File: src/rtl/div3_pkg.sv
// Shared types and constants for the sequential divide-by-3 block.
package div3_pkg;

    typedef enum logic [1:0] {
        IDLE = 2'd0,
        BUSY = 2'd1,
        DONE = 2'd2
    } state_t;

    // Remainder register only ever holds one of these three codes.
    localparam logic [1:0] R0 = 2'd0;
    localparam logic [1:0] R1 = 2'd1;
    localparam logic [1:0] R2 = 2'd2;

endpackage

File: src/rtl/div3_rem_step.sv
// One restoring-division step by 3: shift one dividend bit into the remainder.
module div3_rem_step
    import div3_pkg::*;
(
    input  logic [1:0] rem,
    input  logic       b,
    output logic [1:0] rem_next,
    output logic       qbit
);

    logic [2:0] t;

    // t = 2*rem + b never exceeds 5 for legal remainders, so one subtract suffices.
    always_comb begin
        t        = {rem, b};
        qbit     = (t >= 3'd3);
        rem_next = R0;
        if (qbit) begin
            rem_next = 2'(t - 3'd3);
        end else begin
            rem_next = t[1:0];
        end
    end

endmodule

File: src/rtl/div3_seq.sv
// Bit-serial unsigned divide-by-3, MSB first, with valid/ready handshakes on both sides.
module div3_seq
    import div3_pkg::*;
#(
    parameter int DATA_W = 8
) (
    input  logic              clk,
    input  logic              rst,
    input  logic              in_valid,
    output logic              in_ready,
    input  logic [DATA_W-1:0] in_data,
    output logic              out_valid,
    input  logic              out_ready,
    output logic [DATA_W-1:0] out_quot,
    output logic [1:0]        out_rem,
    output logic              out_divisible
);

    localparam int CNT_W = $clog2(DATA_W);
    localparam logic [CNT_W-1:0] CNT_LOAD = CNT_W'(DATA_W - 1);

    state_t            state;
    logic [1:0]        rem;
    logic [CNT_W-1:0]  cnt;
    logic [DATA_W-1:0] data;
    logic [DATA_W-1:0] quot;
    logic [1:0]        rem_next;
    logic              qbit;

    div3_rem_step u_step (
        .rem      (rem),
        .b        (data[DATA_W-1]),
        .rem_next (rem_next),
        .qbit     (qbit)
    );

    // The dividend register has no reset: it is always loaded before use.
    always_ff @(posedge clk) begin
        if (state == IDLE && !rst && in_valid) begin
            data <= in_data;
        end else if (state == BUSY) begin
            data <= {data[DATA_W-2:0], 1'b0};
        end
    end

    always_ff @(posedge clk) begin
        if (rst) begin
            state     <= IDLE;
            rem       <= R0;
            cnt       <= '0;
            quot      <= '0;
            in_ready  <= 1'b1;
            out_valid <= 1'b0;
        end else begin
            unique case (state)
                IDLE: begin
                    if (in_valid) begin
                        rem      <= R0;
                        cnt      <= CNT_LOAD;
                        state    <= BUSY;
                        in_ready <= 1'b0;
                    end
                end
                BUSY: begin
                    rem  <= rem_next;
                    quot <= {quot[DATA_W-2:0], qbit};
                    if (cnt == '0) begin
                        state     <= DONE;
                        out_valid <= 1'b1;
                    end else begin
                        cnt <= cnt - CNT_W'(1);
                    end
                end
                DONE: begin
                    // Returning to IDLE here keeps accepts off the handshake edge.
                    if (out_ready) begin
                        state     <= IDLE;
                        out_valid <= 1'b0;
                        in_ready  <= 1'b1;
                    end
                end
                default: begin
                    state     <= IDLE;
                    in_ready  <= 1'b1;
                    out_valid <= 1'b0;
                end
            endcase
        end
    end

    assign out_quot      = quot;
    assign out_rem       = rem;
    assign out_divisible = (rem == R0);

endmodule

File: config.mk
export PLATFORM = asap7
export DESIGN_NAME = div3_seq
export DESIGN_NICKNAME = d
export VERILOG_FILES = /design/src/rtl/div3_pkg.sv /design/src/rtl/div3_rem_step.sv /design/src/rtl/div3_seq.sv
export SDC_FILE = /design/constraint.sdc
export NUM_CORES = 1
export LEC_CHECK = 0
export ABC_AREA = 1
export BUFFER_PORTS_ARGS = -buffer_cell BUFx2_ASAP7_75t_R
export CORE_AREA = 1 1 6.1 8.8
export CORNER = TC
export CTS_CLUSTER_DIAMETER = 10
export DETAILED_ROUTE_END_ITERATION = 8
export DIE_AREA = 0 0 7.1 9.8
export PLACE_DENSITY = 0.71
export SETUP_SLACK_MARGIN = 15.0
export SLEW_MARGIN = 20
export SYNTH_ARGS = -nofsm -noshare
export SYNTH_HDL_FRONTEND = slang
export SYNTH_SLANG_ARGS = --single-unit
File: constraint.sdc
# times in ps, capacitances in fF
create_clock -name clk -period 189 [get_ports clk]
set_input_delay 18.9 -clock clk [delete_from_list [all_inputs] [get_ports clk]]
set_output_delay 18.9 -clock clk [all_outputs]
set_load 3 [all_outputs]
Word-level counts from Yosys, hierarchy flattened
Cells that the tools add are included.
W data, S select, Z words.
{ "totals": {"wordCells": 49, "out_inout_bits": 13, "ff_bits": 25, "inputBits": 12} }
{ "op_classes": {"n_mux": 18, "eq_ne": 6, "magnitude_cmp": 1, "n_addsub": 2, "n_bitwise": 2, "n_reduce_logical": 13} }
{ "ops": {"columns": ["cell", "n"], "rows": [
  ["$mux W8", 2],
  ["$reduce_and A3 Y1", 4],
  ["$mux W2", 5],
  ["$mux W3", 2],
  ["$ne A2 B2 Y1 const B", 3],
  ["$pmux W1 S3", 2],
  ["$pmux W2 S3", 1],
  ["$pmux W3 S2", 1],
  ["$logic_not A2 Y1", 2],
  ["$mux W1", 4],
  ["$pmux W2 S2", 1],
  ["$reduce_bool A2 Y1", 2],
  ["$ge A3 B2 Y1 const B", 1],
  ["$logic_not A3 Y1", 1],
  ["$sub A3 B1 Y3 const B", 1],
  ["$eq A2 B1 Y1 const B", 1],
  ["$eq A2 B2 Y1 const B", 1],
  ["$logic_and A1 B1 Y1", 2],
  ["$ne A2 B1 Y1 const B", 1],
  ["$not A1 Y1", 2],
  ["$reduce_and A2 Y1", 1],
  ["$sub A2 B2 Y2 const B", 1],
  ["$logic_not A1 Y1", 1]
]} }

Depth between registers and ports, before layout
{ "depth": {"word_depth": 4, "ltp_mapped": 7} }

Hierarchy
From an unflattened synthesis, not the netlist that was laid out.
{ "hier_totals": {"cells_unflattened": 147, "area_unflattened_um2": 17.860} }
{ "by_module_without_submodules": {"columns": ["module", "seq_area_each_um2", "cells_per_inst", "area_each_um2", "n_inst"], "rows": [
  ["div3_seq", 7.290, 137, 16.927, 1],
  ["div3_rem_step", 0.000, 10, 0.933, 1]
]} }

Worst setup path before layout
No wires, ideal clock.
{ "synth_timing": {"kind": "register -> register", "from": "register state[0]", "to": "register cnt[0]", "slack_ps": -21.1, "n_path_buf": 1, "t_required_ps": 167.9, "path_stages_with_launch": 8, "arrival_ps": 189.0, "period_less_slack_ps": 210.1, "cell_sequence": "DFFHQNx1 -> INVx4 -> NAND2x2 -> INVx2 -> BUFx6f -> NAND2x2 -> OAI21x1 -> AOI21x1"} }
{ "synth_between": {"elab_chain_len": 3, "word_cells_on_any_way": 7, "classes_between": "3 x eq/ne; 1 x mux; 3 x reduce/logical"} }
{ "synth_lines": {"columns": ["item", "line", "text"], "rows": [
  ["start, declared", "div3_seq.sv:22", "state_t state;"],
  ["start signal, assigned", "div3_seq.sv:48", "state <= IDLE;"],
  ["start signal, assigned", "div3_seq.sv:60", "state <= BUSY;"],
  ["start signal, assigned", "div3_seq.sv:68", "state <= DONE;"],
  ["$eq A2 B1 Y1 / $logic_not A2 Y1 (equally long branches)", "div3_seq.sv:55", "unique case (state)"],
  ["$ne A2 B2 Y1 (no source line) / $reduce_bool A2 Y1 (equally long branches)", null, null],
  ["$reduce_and A3 Y1 (no source line)", null, null],
  ["end signal, assigned", "div3_seq.sv:71", "cnt <= cnt - CNT_W'(1);"],
  ["end, declared", "div3_seq.sv:24", "logic [CNT_W-1:0] cnt;"]
]} }
Parallel ways exist; a longest one is shown, timed or not.
A chain may end at the register's enable or synchronous reset.

Worst setup path after layout
{ "layout_timing": {"from": "register state[1]", "to": "register data[3]"} }
{ "layout_between": {"elab_chain_len": 4, "word_cells_on_any_way": 6, "classes_between": "1 x eq/ne; 1 x mux; 4 x reduce/logical"} }
{ "layout_lines": {"columns": ["item", "line", "text"], "rows": [
  ["$logic_not A2 Y1", "div3_seq.sv:39", "if (state == IDLE && !rst && in_valid) begin"],
  ["$logic_and A1 B1 Y1 (2 in series)", "div3_seq.sv:39", null],
  ["$mux W8 / $reduce_bool A2 Y1 (equally long branches)", null, null],
  ["end signal, assigned", "div3_seq.sv:40", "data <= in_data;"],
  ["end signal, assigned", "div3_seq.sv:42", "data <= {data[DATA_W-2:0], 1'b0};"],
  ["end, declared", "div3_seq.sv:25", "logic [DATA_W-1:0] data;"]
]} }
Parallel ways exist; a longest one is shown, timed or not.

==> qor.csv <==
metric,value,unit
Final Power,0.463,mW
global route hottest layer,M3,
CP startpoint kind,flop,
Final ANT Viol Nets,0,
minimum clock period,200,ps
Yosys reg bits,25,
WHS Endpoint,state[1]$_SDFFE_PP0P_,
M4 Resource Use GR,2.30,%
Area Overhead vs Synth,36.3,%
unrepaired setup endpoints after global routing,yes,
number of DRC markers in iteration 0,3,
first-pass GRT wire length,564,um
final setup margin,-11.2,ps
M3 global-route usage,13.3,%
CTS Buffer Depth,2,
worst r2r path cells,5,
number of CTS-inserted buffers,3,
Total GRT Usage,6.30,%
clk sinks,25,
share of cells above drive strength 1,57.0,%
Buffers & Inverters on Critical Path,1,
WL M4,25,um
Worst path depth,5,
TritonCTS clock tree,done,
failing checks,negative setup slack,
largest net degree at the start of global routing,14,
DRT Pass-1 Iters,2,
gr ovfl total,0,
Pwr Density,18600,nW/um2
Antenna Cells,0,
min-delay worst type,in -> reg,
FF-to-FF setup slack,-11,ps
Hold Fails Final Rpt,0,
# DRC,0,
Hold Startpoint,out_ready,
Crit-path slowest cell,DFFHQNx2,
gpl congestion,0.491,
Ports,25,
Die ar.,69.6,um2
number of setup violations in the final report,21,
YS warnings,1,
PortBufs,24,
drt wl/cell,1.26,um
total wire length,323,um
Post-Syn Area,18.3,um2
RR Startpoint,state[1]$_SDFFE_PP0P_,
MaxCap Viol Count,0,
Cell Rows,28,
critical path arrival,236,ps
die width,7.10,um
Via Count,1328,
RR Endpoint,data[3]$_DFFE_PP_,
Hold WS,4.95,ps
Max VDD drop,5.71,mV
"slowest stage delay, CP",84,ps
clock skew,4.12,ps
register area share after synthesis,39.9,%
vias in the first global route,1336,
"Clk Latency, worst-skew pair",51,ps
Syn Inst Count,135,
clock root buffer,BUFx2,
Synthesized Nets,147,
Syn Area/Cell,0.135,um2
WS Path Type,reg -> reg,
clock slew at reported path FFs,42,ps
Core Footprint,38.0,um2
GRT M2 Usage,11.5,%
fin area,24.9,um2
Max Clock Freq,5.00,GHz
P_leak,23.4,nW
H-tree levels,1,
Crit Path Max Fanout,6,
DRT M2 WL,113,um
Slew headroom,79.6,%
Die Y,9.80,um
Synth cell types,20,
Final HPWL DP,240,um
Initial Util,48.1,%
CP Data Required Time,225,ps
fin. max-slew vios,0,
"delay-heaviest family, CP",flip-flops,
Final #Nets,213,
period utilisation layout,106,%
Placement Cell Area,22.1,um2
crit-path cells,NAND3x2 > INVx2 > NAND2x2 > NAND2x2 > OAI21x1,
Worst Setup End Kind,flop,
fillcell total,201,
M3 Wirelength,172,um
most frequent CP cell,NAND2x2,
via/cell ratio,5.19,
setup TNS,-172,ps
status,"complete, but fails checks",
WHS Path Cells,4,
worst slew pin tran,65.3,ps
Finished Core Util,65.6,%
==> cells in the final DEF, fill, tap and decap left out <==
cell type	instances
AOI21x1	15
DFFHQNx1	23
BUFx6f	5
BUFx2	39
AO21x1	7
OAI21x1	9
XNOR2x2	1
OA21x2	20
AND2x2	1
OR3x1	2
NAND2x1	9
INVx2	11
DFFHQNx2	2
BUFx3	26
NAND3x2	1
INVx1	10
INVx4	1
NOR2x2	2
NOR3x1	1
NOR2x1	10
INVx3	1
NAND2x2	4
==> routing by layer <==
layer | up-vias | part of all wire, %
M1 | 560 | -
M2 | 708 | 35
M3 | 47 | 53
M4 | 13 | 7.7
M5 | 0 | 4.0
M6 | 0 | 0
M7 | - | 0
==> synthesized netlist by cell type <==
cell type	count	area share [%]
NOR2x2	2	1.6
NOR3x1	1	0.88
BUFx12f	3	4.3
NAND2x2	4	3.2
AND2x2	1	0.48
NAND3x2	1	1.6
OAI21x1	9	5.7
INVx4	1	0.48
INVx1	19	4.5
OR3x1	2	0.96
NAND2x1	9	4.3
OA21x2	20	11
XNOR2x2	1	0.88
BUFx6f	1	0.80
BUFx3	1	0.48
AOI21x1	15	9.6
NOR2x1	10	4.8
INVx2	3	0.96
AO21x1	7	3.4
DFFHQNx1	25	40
==> what timing repair did <==
item,CTS,global route
endpoints found under the setup margin,27,36
setup buffers,6,2
endpoints found under the hold margin,11,0
hold buffers,19,0
gates resized for setup,9,14
gates cloned,1,0
pin swaps,5,6
==> through the flow <==
stage	setup slack [ps]	std cells
floorplan	-12.2	135
global placement	-18.3	225
detailed placement	-20.8	225
CTS	-11.3	255
global route	-18.3	256
finish	-11.2	256
==> sequential cells by signal (all words and copies together) (netlist names) <==
register,cells
out_valid,1
data,8
in_ready,1
out_quot,8
cnt,3
out_rem,2
state,2
==> worst register-to-register path, stage by stage (launching register included) <==
cell and delay (ps):
DFFHQNx2 84, NAND3x2 28, INVx2 15, NAND2x2 20
NAND2x2 22, OAI21x1 16
==> power by group <==
| group | internal, mW | switching [mW] |
|---|---|---|
| combinational | 0.0844 | 0.0851 |
| sequential | 0.202 | 0.0227 |
| clock | 0.0217 | 0.0472 |
==> cell families after synthesis <==
family | synth area share [%]
compound gates | 29.8
flops | 39.9
simple gates | 17.8
xor+xnor | 0.878
buf+inv | 11.6
==> final cells by class <==
cell class	count	area, um2	share of cell area [%]
flip-flops and latches	25	7.32	29.4
well taps	56	1.63	6.56
inverters	23	1.24	4.98
clock buffers	4	0.292	1.17
repair buffers	66	5.55	22.3
multi-input cells	82	8.86	35.6
==> worst max-delay path by stage <==
stage | slack, ps | to | from
after floorplan | -12 | out_quot[1]$_SDFFE_PP0P_ | state[0]$_SDFFE_PP0P_
after global placement | -18 | cnt[1]$_SDFFE_PP0P_ | state[1]$_SDFFE_PP0P_
after detailed placement | -21 | cnt[0]$_SDFFE_PP0P_ | state[1]$_SDFFE_PP0P_
after CTS | -11 | cnt[1]$_SDFFE_PP0P_ | state[1]$_SDFFE_PP0P_
after global routing | -18 | cnt[0]$_SDFFE_PP0P_ | state[0]$_SDFFE_PP0P_
final | -11 | data[3]$_DFFE_PP_ | state[1]$_SDFFE_PP0P_
Note: power is estimated with default switching activity, not from simulation.
